<file path="src/rtl/disp_scan_ctrl.sv">
// rtl/disp_scan_ctrl.sv - multiplexed 4-digit display scanner with frame-synchronous shadow load
// Every output is a flop fed from next-state values, so outputs line up with the current FSM state.

module disp_scan_ctrl #(
  parameter int DIV = 1000,
  parameter int GAP = 4
) (
  input  logic        clk,
  input  logic        rst_n,
  input  logic        load,
  input  logic [15:0] din,
  input  logic [3:0]  blank_mask,
  output logic [3:0]  digit_data,
  output logic [3:0]  digit_sel_n,
  output logic        load_ack,
  output logic        pending
);

  localparam int CMAX = (DIV > GAP) ? DIV : GAP;
  localparam int CW   = (CMAX > 1) ? $clog2(CMAX) : 1;
  localparam logic [CW-1:0] DIV_LAST = CW'(DIV - 1);
  localparam logic [CW-1:0] GAP_LAST = CW'(GAP - 1);

  typedef enum logic {ST_SHOW, ST_GAP} state_t;

  state_t        state_q, state_d;
  logic [CW-1:0] cnt_q, cnt_d;
  logic [1:0]    idx_q, idx_d;
  logic [15:0]   disp_q, disp_d;
  logic [15:0]   shadow_q, shadow_d;
  logic          pending_q, pending_d;
  logic          ack_q, ack_d;
  logic [3:0]    data_q, data_d;
  logic [3:0]    sel_q, sel_d;
  logic          boundary;

  always_comb begin
    state_d   = state_q;
    cnt_d     = cnt_q + CW'(1);
    idx_d     = idx_q;
    disp_d    = disp_q;
    shadow_d  = shadow_q;
    pending_d = pending_q;
    ack_d     = 1'b0;
    boundary  = 1'b0;

    if (state_q == ST_SHOW) begin
      if (cnt_q == DIV_LAST) begin
        state_d = ST_GAP;
        cnt_d   = '0;
      end
    end else begin
      if (cnt_q == GAP_LAST) begin
        state_d  = ST_SHOW;
        cnt_d    = '0;
        idx_d    = idx_q + 2'd1;
        boundary = (idx_q == 2'd3);
      end
    end

    // Apply the old shadow first so a load on the boundary cycle stays pending for the next frame.
    if (boundary && pending_q) begin
      disp_d    = shadow_q;
      pending_d = 1'b0;
      ack_d     = 1'b1;
    end
    if (load) begin
      shadow_d  = din;
      pending_d = 1'b1;
    end

    sel_d  = 4'b1111;
    data_d = data_q;
    if (state_d == ST_SHOW) begin
      data_d = disp_d[{idx_d, 2'b00} +: 4];
      if (!blank_mask[idx_d]) begin
        sel_d[idx_d] = 1'b0;
      end
    end
  end

  always_ff @(posedge clk or negedge rst_n) begin
    if (!rst_n) begin
      state_q   <= ST_GAP;
      cnt_q     <= '0;
      idx_q     <= 2'd3;
      disp_q    <= 16'h0000;
      shadow_q  <= 16'h0000;
      pending_q <= 1'b0;
      ack_q     <= 1'b0;
      data_q    <= 4'h0;
      sel_q     <= 4'b1111;
    end else begin
      state_q   <= state_d;
      cnt_q     <= cnt_d;
      idx_q     <= idx_d;
      disp_q    <= disp_d;
      shadow_q  <= shadow_d;
      pending_q <= pending_d;
      ack_q     <= ack_d;
      data_q    <= data_d;
      sel_q     <= sel_d;
    end
  end

  assign digit_data  = data_q;
  assign digit_sel_n = sel_q;
  assign load_ack    = ack_q;
  assign pending     = pending_q;

endmodule

</file>
<file path="config.mk">
export PLATFORM = asap7
export DESIGN_NAME = disp_scan_ctrl
export DESIGN_NICKNAME = d
export VERILOG_FILES = /design/src/rtl/disp_scan_ctrl.sv
export SDC_FILE = /design/constraint.sdc
export NUM_CORES = 1
export LEC_CHECK = 0
export BUFFER_PORTS_ARGS = -buffer_cell BUFx2_ASAP7_75t_R
export CAP_MARGIN = 20
export CORE_MARGIN = 2
export CORE_UTILIZATION = 35
export CORNER = WC
export DETAILED_ROUTE_END_ITERATION = 16
export SLEW_MARGIN = 0
export SYNTH_ARGS = -nofsm -noshare
export SYNTH_HDL_FRONTEND = slang
export SYNTH_SLANG_ARGS = --single-unit
</file>
<file path="constraint.sdc">
# times in ps, capacitances in fF
create_clock -name clk -period 578 [get_ports clk]
set_clock_uncertainty 10 [all_clocks]
set_input_delay 28.9 -clock clk [delete_from_list [all_inputs] [get_ports clk]]
set_output_delay 28.9 -clock clk [all_outputs]
set_load 2 [all_outputs]
</file>
### Word-level counts from Yosys, hierarchy flattened

Cells that the tools add are included.

* register bits: 55
* logic and storage cells: 41
* output and inout bits: 10
* input port bits: 23

* bitwise gates (word level): 1
* shift-type cells: 1
* reduce and logical (&&, ||, !) cells: 3
* eq/ne operators: 3
* $add $sub $neg: 2
* order comparisons: 2
* multiplexer cells: 20

Operators by type and width (count)
* $mux W10: 3
* $mux W16: 1
* $shiftx A16 B5 Y4: 1
* $add A10 B1 Y10 const B: 1
* $eq A10 B10 Y1 const B: 1
* $eq A10 B2 Y1 const B: 1
* $mux W1: 10
* $mux W4: 2
* $mux W2: 2
* $not A4 Y4: 1
* $lt A2 B3 Y1 const B: 1
* $add A2 B1 Y2 const B: 1
* $bmux W1 S2: 1
* $demux W1 S2: 1
* $eq A2 B2 Y1 const B: 1
* $ge A2 B1 Y1 const B: 1
* $logic_and A1 B1 Y1: 2
* $reduce_bool A2 Y1: 1

### Longest topological paths before layout

Gate-level depths: netlist of the first run.

* depth after elaboration: 10
* gate-level depth with buffers: 8

### Worst setup path after synthesis of the first run

No wires, ideal clock.

* path type: register to register
* start: reg cnt_q[4]
* end: reg data_q[2], in the netlist digit_data[2]
* data arrival time: 460.7 ps
* buffers on the path: 1
* slack: 69.4 ps
* cell stages (with the launch flop): 9
* library setup time: 38.0 ps
* path through: DFFASRHQNx1 AND4x2 AND4x2 XNOR2x2 INVx4 BUFx12f AND2x4 OR4x1 NAND3x1

* elaborated cells between the ends (all ways): 12
* those cells by class: 2 x eq/ne; 1 x shift; 8 x mux; 1 x reduce/logical

RTL lines
* from (decl): line 27 `logic [CW-1:0] cnt_q, cnt_d;`
* from (signal assigned): line 95 `cnt_q <= cnt_d;`
* $eq A10 B2 Y1: line 53 `if (cnt_q == GAP_LAST) begin`
* $mux W2: line 53
* $mux W2: line 47 `if (state_q == ST_SHOW) begin`
* named net idx_d[0]: line 28 `logic [1:0] idx_q, idx_d;`
* $shiftx A16 B5 Y4: line 75 `data_d = disp_d[{idx_d, 2'b00} +: 4];`
* to (signal assigned): line 101 `data_q <= data_d;`
* to (decl): line 33 `logic [3:0] data_q, data_d;`

The timed path passes the listed nets, and every way through them passes these cells.
A chain may end at the register's enable or synchronous reset.

### Final worst setup path of the first run

* start: reg cnt_q[7]
* end: reg data_q[0], in the netlist digit_data[0]

* longest elaborated chain between the ends: 6
* elaborated cells between the ends (all ways): 12
* those cells by class: 2 x eq/ne; 1 x shift; 8 x mux; 1 x reduce/logical

Ends and longest elaborated chain
* $eq A10 B2 Y1: line 53
* $mux W1: line 53
* $mux W1: line 47
* $logic_and A1 B1 Y1: line 62 `if (boundary && pending_q) begin`
* $mux W16: line 62
* $shiftx A16 B5 Y4: line 75

Parallel ways exist; a longest one is shown, timed or not.

==> results.cfg, run 1 <==
[timing]
timing.final.crit_share = 0.926
setup_viol = 0
fin_setup_tns_ps = 0
tightestPinTransition_ps = 212
rsz0062_at_grt = no
hold_violations = 0
fmax_ghz = 1.87
period_needed_ps = 535
drv_slew = 0
relSlewSlack = 0.338

[layout]
drive_gt1_frac = 0.374
nets = 402
final_util = 0.477
synthToLayoutAreaGrowth_pct = 31.2
diodes = 0
instances_no_fill = 454
fill_cells = 581

[worst_setup_path]
critPathLaunchType = flip-flop
required_ps = 629
worstPathMaxFanout = 12
worstPathArrival_ps = 586
crit_type = flip-flop to flip-flop
critPathCaptureType = flip-flop

[pwr]
p_per_area_nw_per_um2 = 2390
ir_drop_v = 0.000962
power.leakage_nw = 494

[yosys]
synth_cell_types = 30
syn_avg_cell_area_um2 = 0.164
seq_area_frac_synth = 0.559
synth.area.top_cells = DFFASRHQNx1 (56%), AO21x1 (5.4%), NOR2x1 (4.5%), AND3x1 (4.2%), AOI21x1 (3.4%)
async_reset_ff_frac = 1.00
yosysWarnings = 1
syn-cell-area_um2 = 37.3
netlist_instances = 227
synth.top_cell.area_share = 0.559
synth.ff_latch_count = 55
synth_area_leader_cell = DFFASRHQNx1
synthFlopType = DFFASRHQNx1

[floorplan]
ioPinCount = 33
dieArea_um2 = 205
die_y_um = 14.3
core_area_um2 = 102
die-width_um = 14.3
initial_core_util = 0.364
rows = 37

[detailed_routing]
wl_m3_um = 319
routed_via_density = 5.66
drc = 0
dr.pass1.iters = 3
wl_m2_um = 300
num_vias = 2571
drt_wl_total_um = 686
wire_per_inst_um = 1.51
drtIter0Drc = 80
final_antenna_net_count = 0
routed-wl-m4_um = 49

[clock_tree]
cts_setup_buffers = 0
cts-root-buf = BUFx2
cts.path.max_buffers = 2
clk_latency_ps = 90
clk_pin_slew_ps = 76
numCtsBuffers = 5
cts-htree-levels = 2
cts_tree = built
cts_sinks = 55

[placement]
gp_congestion = 0.533
dp.cells = 385
dp_hpwl_um = 493
portBuffers = 32

[run_status]
status = finished, final reports clean

[global_route]
grt_max_degree = 40
grt_pass1_wl_um = 1170
globalRouteTotalUtil = 0.0419
grt_overflow_total = 0
grt_pass1_vias = 2411

[hold_path]
min_path_type = input pin to flip-flop

[run]
maxCapViolCount = 0
-- through the flow --
step | setup slack (ps) | area (um^2) | total power, mW | hold slack [ps]
4_1_cts | 46.7 | 48.9 | 0.118 | 5.96
6_report | 42.9 | 48.9 | 0.117 | 4.68
5_1_grt | 23.9 | 48.9 | 0.122 | 2.47
3_3_place_gp | 65.1 | 43.8 | 0.0748 | 53.5
3_5_place_dp | 58.5 | 43.8 | 0.0748 | 54.0
2_1_floorplan | 69.4 | 39.6 | 0.0703 | -23.9
-- layout by cell type (no fill, tap or decap), drive strengths merged, types with 3 or more instances in the layout --
cell type	count
XOR2	3
BUF	104
AND3	18
OA21	10
AND2	6
INV	24
NOR2	19
NAND2	9
OR4	7
AO211	3
DFFASRHQN	55
OAI21	6
NAND3	4
OR2	3
OR3	7
AOI21	11
AND4	5
AO21	23
TIEHI	55
-- registers in the layout, summed over array words and instances (netlist names) --
| name | cells |
|---|---|
| digit_sel_n | 4 |
| shadow_q | 16 |
| cnt_q | 10 |
| disp_q | 16 |
| state_q | 1 |
| pending | 1 |
| idx_q | 2 |
| load_ack | 1 |
| digit_data | 4 |
-- area by class of cell --
class | count | area [um^2] | share of cell area
clock inverters | 3 | 0.233 | 0.00477
inverters | 21 | 0.962 | 0.0197
flip-flops and latches | 55 | 20.8 | 0.426
repair buffers | 99 | 7.30 | 0.149
tie cells | 55 | 2.41 | 0.0492
multi-input cells | 142 | 14.7 | 0.299
well taps | 74 | 2.16 | 0.0441
clock buffers | 5 | 0.365 | 0.00745
-- routing by layer --
| layer | track usage | share of wire |
|---|---|---|
| M7 | 0 | 0 |
| M6 | 0 | 0 |
| M5 | 0.0120 | 0.026 |
| M4 | 0.0151 | 0.071 |
| M3 | 0.0771 | 0.47 |
| M2 | 0.101 | 0.44 |
-- worst max-delay path, cell delays in order (launching register included) --
cell and delay [ps]:
DFFASRHQNx1 123, AND4x1 78, AND4x2 63, XNOR2x2 68, INVx4 36, AND2x2 39, OR4x1 62, NAND3x1 26
-- cells by family (layout without fill, tap and decap cells) --
| group | count (synthesis) | in the layout | share of synthesized area |
|---|---|---|---|
| simple gates | 80 | 80 | 0.205 |
| compound gates | 57 | 57 | 0.166 |
| flops | 55 | 55 | 0.559 |
| buf+inv | 29 | 128 | 0.0465 |
| xor+xnor | 5 | 5 | 0.0215 |
| other cells | 1 | 55 | 0.00117 |
-- where the power goes --
part	leakage (nW)	switching [mW]	internal, mW	total [mW]
clock	8.25	0.0282	0.00916	0.0374
sequential	118	0.00183	0.0603	0.0623
combinational	368	0.00781	0.00904	0.0172
-- worst paths after layout --
path	from	to	slack (ps)	cells past startpoint
setup / recovery	cnt_q[7]	digit_data[0]	43	7
hold / removal	load	pending	5	3
setup reg to reg	cnt_q[7]	digit_data[0]	43	7
hold reg to reg	disp_q[3]	disp_q[3]	71	1
max in group asynchronous	rst_n	digit_sel_n[1]	463	5
min in group asynchronous	rst_n	shadow_q[12]	9	5
-- Yosys cell counts (2+ instances only) --
cell type,number
AND2x2,5
AND3x1,18
AND4x1,2
AND4x2,3
AO211x2,3
AO21x1,23
AOI21x1,11
BUFx2,7
DFFASRHQNx1,55
INVx1,20
NAND2x1,9
NAND3x1,4
NOR2x1,19
OA211x2,2
OA21x2,10
OAI21x1,6
OR2x2,3
OR3x1,7
OR4x1,5
OR4x2,2
XNOR2x2,2
XOR2x2,3
-- what timing repair did --
item | 4_1_cts | 5_1_grt
setup endpoints to repair | 0 | 0
hold buffers | 61 | 0
hold endpoints to repair | 60 | 0
Power figures use the tool's default switching activity.
==> run 2: changes to the inputs <==
--- a/config.mk
+++ b/config.mk
@@ -8,9 +8,10 @@
 export BUFFER_PORTS_ARGS = -buffer_cell BUFx2_ASAP7_75t_R
 export CAP_MARGIN = 20
 export CORE_MARGIN = 2
-export CORE_UTILIZATION = 35
+export CORE_UTILIZATION = 45
 export CORNER = WC
 export DETAILED_ROUTE_END_ITERATION = 16
+export PLACE_DENSITY = 0.66
 export SLEW_MARGIN = 0
 export SYNTH_ARGS = -nofsm -noshare
 export SYNTH_HDL_FRONTEND = slang
==> run 2 against run 1 <==
  * Routed wire length grew 1.6%
  * Register-to-register slack lost 3 ps
  * Sequential cell count is the same
  * Sequential power is essentially flat
  * Critical path depth is the same
  * Worst setup slack lost 3.2 ps
  * Largest power group unchanged
  * Largest cell class unchanged
  * Sequential share of layout area grew 0.41 points
==> results.cfg, run 2 (synthesis results as in run 1) <==
[detailed_routing]
final_antenna_net_count = 0
wire_per_inst_um = 1.57
drtIter0Drc = 72
routed_via_density = 5.96
drt_wl_total_um = 697
num_vias = 2640
drc = 0
dr.pass1.iters = 3

[layout]
synthToLayoutAreaGrowth_pct = 30.0
nets = 399
largest_registers = disp_q (16), shadow_q (16), cnt_q (10)
fill_cells = 434
layout_commonest_cell = BUFx2
instances_no_fill = 443
drive_gt1_frac = 0.369
diodes = 0
layout_common_cells = BUFx2 (100), DFFASRHQNx1 (55), TIEHIx1 (55)

[timing]
tightestPinTransition_ps = 214
hold_slack_ps = 8.50
relSlewSlack = 0.332
fin_ws_ps = 39.6
timing.final.crit_share = 0.931
fmax_ghz = 1.86
rsz0062_at_grt = no
setup_viol = 0
period_needed_ps = 538
drv_slew = 0
fin_setup_tns_ps = 0
hold_violations = 0

[pwr]
p_clk_frac = 0.315
power.leakage_nw = 490
ir_drop_v = 0.000846
p_switching_mw = 0.0366
swShare = 0.316
combPwrFrac = 0.148
intPower_mw = 0.0789
pwr-share-seq = 0.538
p_per_area_nw_per_um2 = 2390

[global_route]
grt_max_degree = 49
grt_pass1_vias = 2447
grt_overflow_total = 0
globalRouteTotalUtil = 0.0513
grt_pass1_wl_um = 1170

[floorplan]
dieArea_um2 = 172
core_area_um2 = 80.4
initial_core_util = 0.464
rows = 33
die_y_um = 13.1
die-width_um = 13.1
ioPinCount = 33

[worst_setup_path]
worstPathMaxFanout = 12
crit_buf_inv = 1
worstPathArrival_ps = 588
crit_top_cell = AND4x2
cpPeakStageDelay_ps = 127
crit_type = flip-flop to flip-flop
cp_top_family = simple AND/OR/NAND/NOR gates
critPathLaunchType = flip-flop
crit_slowest_cell = DFFASRHQNx1
required_ps = 628
critPathCaptureType = flip-flop
worstPathCellList = AND4x2, AND4x2, XNOR2x2, INVx4, AND2x4, OR4x1, NAND3x1

[clock_tree]
cts_tree = built
ctsHoldBuffers = 60
cts.path.max_buffers = 2
clk_pin_slew_ps = 73
cts-htree-levels = 2
cts_setup_buffers = 0
cts_sinks = 55
clk_latency_ps = 89
numCtsBuffers = 5
cts-root-buf = BUFx2

[run]
maxCapViolCount = 0

[placement]
dp_hpwl_um = 481
gp_congestion = 0.563
dp_slack_ps = 55.3
dp.cells = 374
portBuffers = 32

[run_status]
status = finished, final reports clean

[hold_path]
min_path_type = input pin to async pin
run 2: per-layer routing:
metal | GRT usage | vias to the layer above | wire length, um
M4 | 0.0158 | 17 | 59
M2 | 0.123 | 1482 | 288
M5 | 0.0147 | 0 | 20
M7 | 0 | - | 0
M6 | 0 | 0 | 0
M1 | - | 1017 | -
M3 | 0.0983 | 124 | 328
run 2: metrics by stage:
stage	power, mW	util	instance area [um^2]
after floorplan	0.0703	-	39.6
after global placement	0.0747	0.540	43.4
after global routing	0.120	0.603	48.5
after CTS	0.116	0.602	48.4
final	0.116	0.603	48.5
after detailed placement	0.0747	0.540	43.4
run 2: power groups by stage:
stage          combinational, mW  sequential, mW  clock (mW)
2_1_floorplan            0.00643          0.0639           0
3_3_place_gp              0.0104          0.0642           0
3_5_place_dp              0.0105          0.0642           0
4_1_cts                   0.0168          0.0623      0.0372
5_1_grt                   0.0183          0.0625      0.0390
6_report                  0.0171          0.0624      0.0365
run 2: worst paths after layout:
path | startpoint | end | slack [ps] | cells past startpoint
max in group asynchronous | rst_n | disp_q[10] | 488 | 5
max reg2reg | cnt_q[6] | digit_data[2] | 40 | 7
min | rst_n | cnt_q[1] | 9 | 5
max | cnt_q[6] | digit_data[2] | 40 | 7
min in group clk | load | pending | 13 | 2
min reg2reg | disp_q[3] | disp_q[3] | 70 | 1
run 2: layout make-up:
type | count | area (um^2) | share of cell area
tie | 55 | 2.41 | 0.0496
tap | 66 | 1.92 | 0.0397
timing repair buffer | 96 | 7.09 | 0.146
clock buffer | 6 | 0.437 | 0.00903
clock inverter | 2 | 0.146 | 0.00301
inverter | 21 | 0.962 | 0.0199
sequential | 55 | 20.8 | 0.430
multi-input combinational | 142 | 14.7 | 0.302
run 2: worst register-to-register path, delay by kind of cell (launching register included):
family,cells,stage delay [ps]
flip-flops,1,127
XOR/XNOR,1,68
AND/OR/NAND/NOR,5,267
buffers and inverters,1,38
==> run 3: changes to the inputs <==
--- a/config.mk
+++ b/config.mk
@@ -5,13 +5,16 @@
 export SDC_FILE = /design/constraint.sdc
 export NUM_CORES = 1
 export LEC_CHECK = 0
+export ABC_AREA = 1
 export BUFFER_PORTS_ARGS = -buffer_cell BUFx2_ASAP7_75t_R
 export CAP_MARGIN = 20
+export CELL_PAD_IN_SITES_DETAIL_PLACEMENT = 2
+export CELL_PAD_IN_SITES_GLOBAL_PLACEMENT = 2
 export CORE_MARGIN = 2
-export CORE_UTILIZATION = 45
+export CORE_UTILIZATION = 41
 export CORNER = WC
 export DETAILED_ROUTE_END_ITERATION = 16
-export PLACE_DENSITY = 0.66
+export PLACE_DENSITY_LB_ADDON = 0.1
 export SLEW_MARGIN = 0
 export SYNTH_ARGS = -nofsm -noshare
 export SYNTH_HDL_FRONTEND = slang
==> run 3 against run 2 <==
  * Maximum frequency grew 2.3%
  * Sequential share of layout area shrank 4.5 points
  * First-iteration DRC count shrank 9.7%
  * Final cell count grew 14%
  * Worst setup slack gained 12 ps
  * Hold slack lost 1.9 ps
  * Area after synthesis grew 17%
  * Non-clock buffer count shrank 3
  * Die area grew 19%
  * Clock power shrank 7.1%
  * Critical path type unchanged
==> results.cfg, run 3 <==
[run_status]
status = finished, final reports clean

[worst_setup_path]
critPathCaptureType = flip-flop
worstPathArrival_ps = 576
critPathLaunchType = flip-flop
worstPathCellList = NOR2x2, NAND2x2, NOR2x2, NAND3x2, XOR2x2, BUFx2, AOI21x1, OAI21x1, AOI21x1
regToRegSetupSlack_ps = 52
crit_slowest_cell = DFFASRHQNx1
worstPathMaxFanout = 10
crit_type = flip-flop to flip-flop
reg2regPathDepth = 9
required_ps = 628
cpPeakStageDelay_ps = 130

[layout]
seq_area_um2 = 20.8
stdcell_area_um2 = 54.2
layout_common_cells = BUFx2 (96), DFFASRHQNx1 (55), TIEHIx1 (55)
synthToLayoutAreaGrowth_pct = 24.5
largest_registers = disp_q (16), shadow_q (16), cnt_q (10)
layout_commonest_cell = BUFx2
drive_gt1_frac = 0.299
nets = 456
multiInputGateArea_um2 = 19.3
final_util = 0.531
fill_cells = 723
diodes = 0

[clock_tree]
numCtsBuffers = 5
cts_sinks = 55
clk_latency_ps = 90
cts_resized = 0
cts.path.max_buffers = 2
cts-htree-levels = 2
cts-root-buf = BUFx2
cts_tree = built
clk_pin_slew_ps = 71

[yosys]
synth_most_common_cell = DFFASRHQNx1
synth-xor-area-share = 0.0184
syn_avg_cell_area_um2 = 0.151
synth_cell_types = 29
netlist_instances = 289
synth_area_leader_cell = DFFASRHQNx1
synthFlopType = DFFASRHQNx1
yosysWarnings = 1
synth.top_cell.area_share = 0.479
synth_comb_area_leader = simple AND/OR/NAND/NOR gates
synth-adder-area-share = 0
synth.ff_latch_count = 55
async_reset_ff_frac = 1.00
synth.area.top_cells = DFFASRHQNx1 (48%), OAI21x1 (6.4%), NOR2x1 (5.8%), AOI21x1 (5.6%), AO21x1 (4.4%)
synth-simple-area-share = 0.243
syn-cell-area_um2 = 43.5
seq_area_frac_synth = 0.479
synth_compound_area_frac = 0.182
synth_commonest_cells = DFFASRHQNx1 (55), INVx1 (42), NOR2x1 (29)

[timing]
fin_setup_tns_ps = 0
period_needed_ps = 526
tightestPinTransition_ps = 230
timing.final.crit_share = 0.910
relSlewSlack = 0.283
setup_viol = 0
rsz0062_at_grt = no
drv_slew = 0
hold_violations = 0
hold_slack_ps = 6.63
fmax_ghz = 1.90

[detailed_routing]
drt_wl_total_um = 996
drtIter0Drc = 65
num_vias = 2979
wire_per_inst_um = 1.97
routed_via_density = 5.89
wl_m2_um = 371
routed-wl-m4_um = 67
wl_m3_um = 536
drc = 0
dr.pass1.iters = 3
final_antenna_net_count = 0

[run]
maxCapViolCount = 0

[floorplan]
core_area_um2 = 102
ioPinCount = 33
rows = 37
die_y_um = 14.3
dieArea_um2 = 205
initial_core_util = 0.427
die-width_um = 14.3

[pwr]
power.leakage_nw = 543
p_per_area_nw_per_um2 = 2130
ir_drop_v = 0.000807
total_power_mw = 0.115

[global_route]
grt_pass1_wl_um = 1620
grt_overflow_total = 0
grt_pass1_vias = 3053
grt_max_degree = 34
globalRouteTotalUtil = 0.0609

[placement]
place_area_um2 = 49.6
portBuffers = 32
gp_congestion = 0.539
dp_hpwl_um = 648

[hold_path]
hold_depth = 5
min_path_type = input pin to flip-flop
-- run 3: metal layers --
layer,vias up,share of wire,track usage
M1,1153,-,-
M2,1702,0.37,0.123
M3,104,0.54,0.134
M4,20,0.067,0.0214
M5,0,0.020,0.0143
M6,0,0,0
M7,-,0,0
-- run 3: cells by family (layout without fill, tap and decap cells) --
family | after synthesis | in the layout
XOR/XNOR | 5 | 5
other | 1 | 55
flip-flops | 55 | 55
buffers and inverters | 57 | 146
AND/OR/NAND/NOR | 98 | 98
AO/OA/AOI/OAI | 73 | 73
-- run 3: stage by stage --
step | setup slack (ps) | cells
final | 51.9 | 506
after global routing | 27.5 | 506
after CTS | 53.6 | 506
after detailed placement | 65.0 | 443
after global placement | 68.0 | 443
after floorplan | 106 | 343
-- run 3: layout make-up --
type | count | share of cell area
well taps | 74 | 0.0398
inverters | 47 | 0.0404
multi-input cells | 176 | 0.356
clock inverters | 1 | 0.00162
flip-flops and latches | 55 | 0.385
repair buffers | 93 | 0.126
tie cells | 55 | 0.0444
clock buffers | 5 | 0.00673
-- run 3: final timing paths --
kind | from | end
worst max-delay path | cnt_q[0] | digit_data[3]
worst min-delay path | blank_mask[0] | digit_sel_n[0]
worst max register to register | cnt_q[0] | digit_data[3]
worst min register to register | cnt_q[0] | cnt_q[0]
max in group asynchronous | rst_n | idx_q[0]
min in group asynchronous | rst_n | disp_q[10]
-- run 3: repair_timing --
action                    4_1_cts  5_1_grt
setup buffers                   0        0
hold endpoints to repair       48        0
hold buffers                   57        0
-- run 3: critical path: cells and delay by family, from the launching register on --
family	cells	cell delay [ps]
compound gates	3	75
xor+xnor	1	65
buf+inv	1	62
flops	1	130
simple gates	4	148
-- run 3: power breakdown --
group          switching (mW)  internal [mW]  total (mW)
sequential            0.00191         0.0602      0.0623
clock                  0.0261        0.00778      0.0339
combinational         0.00961        0.00902      0.0191
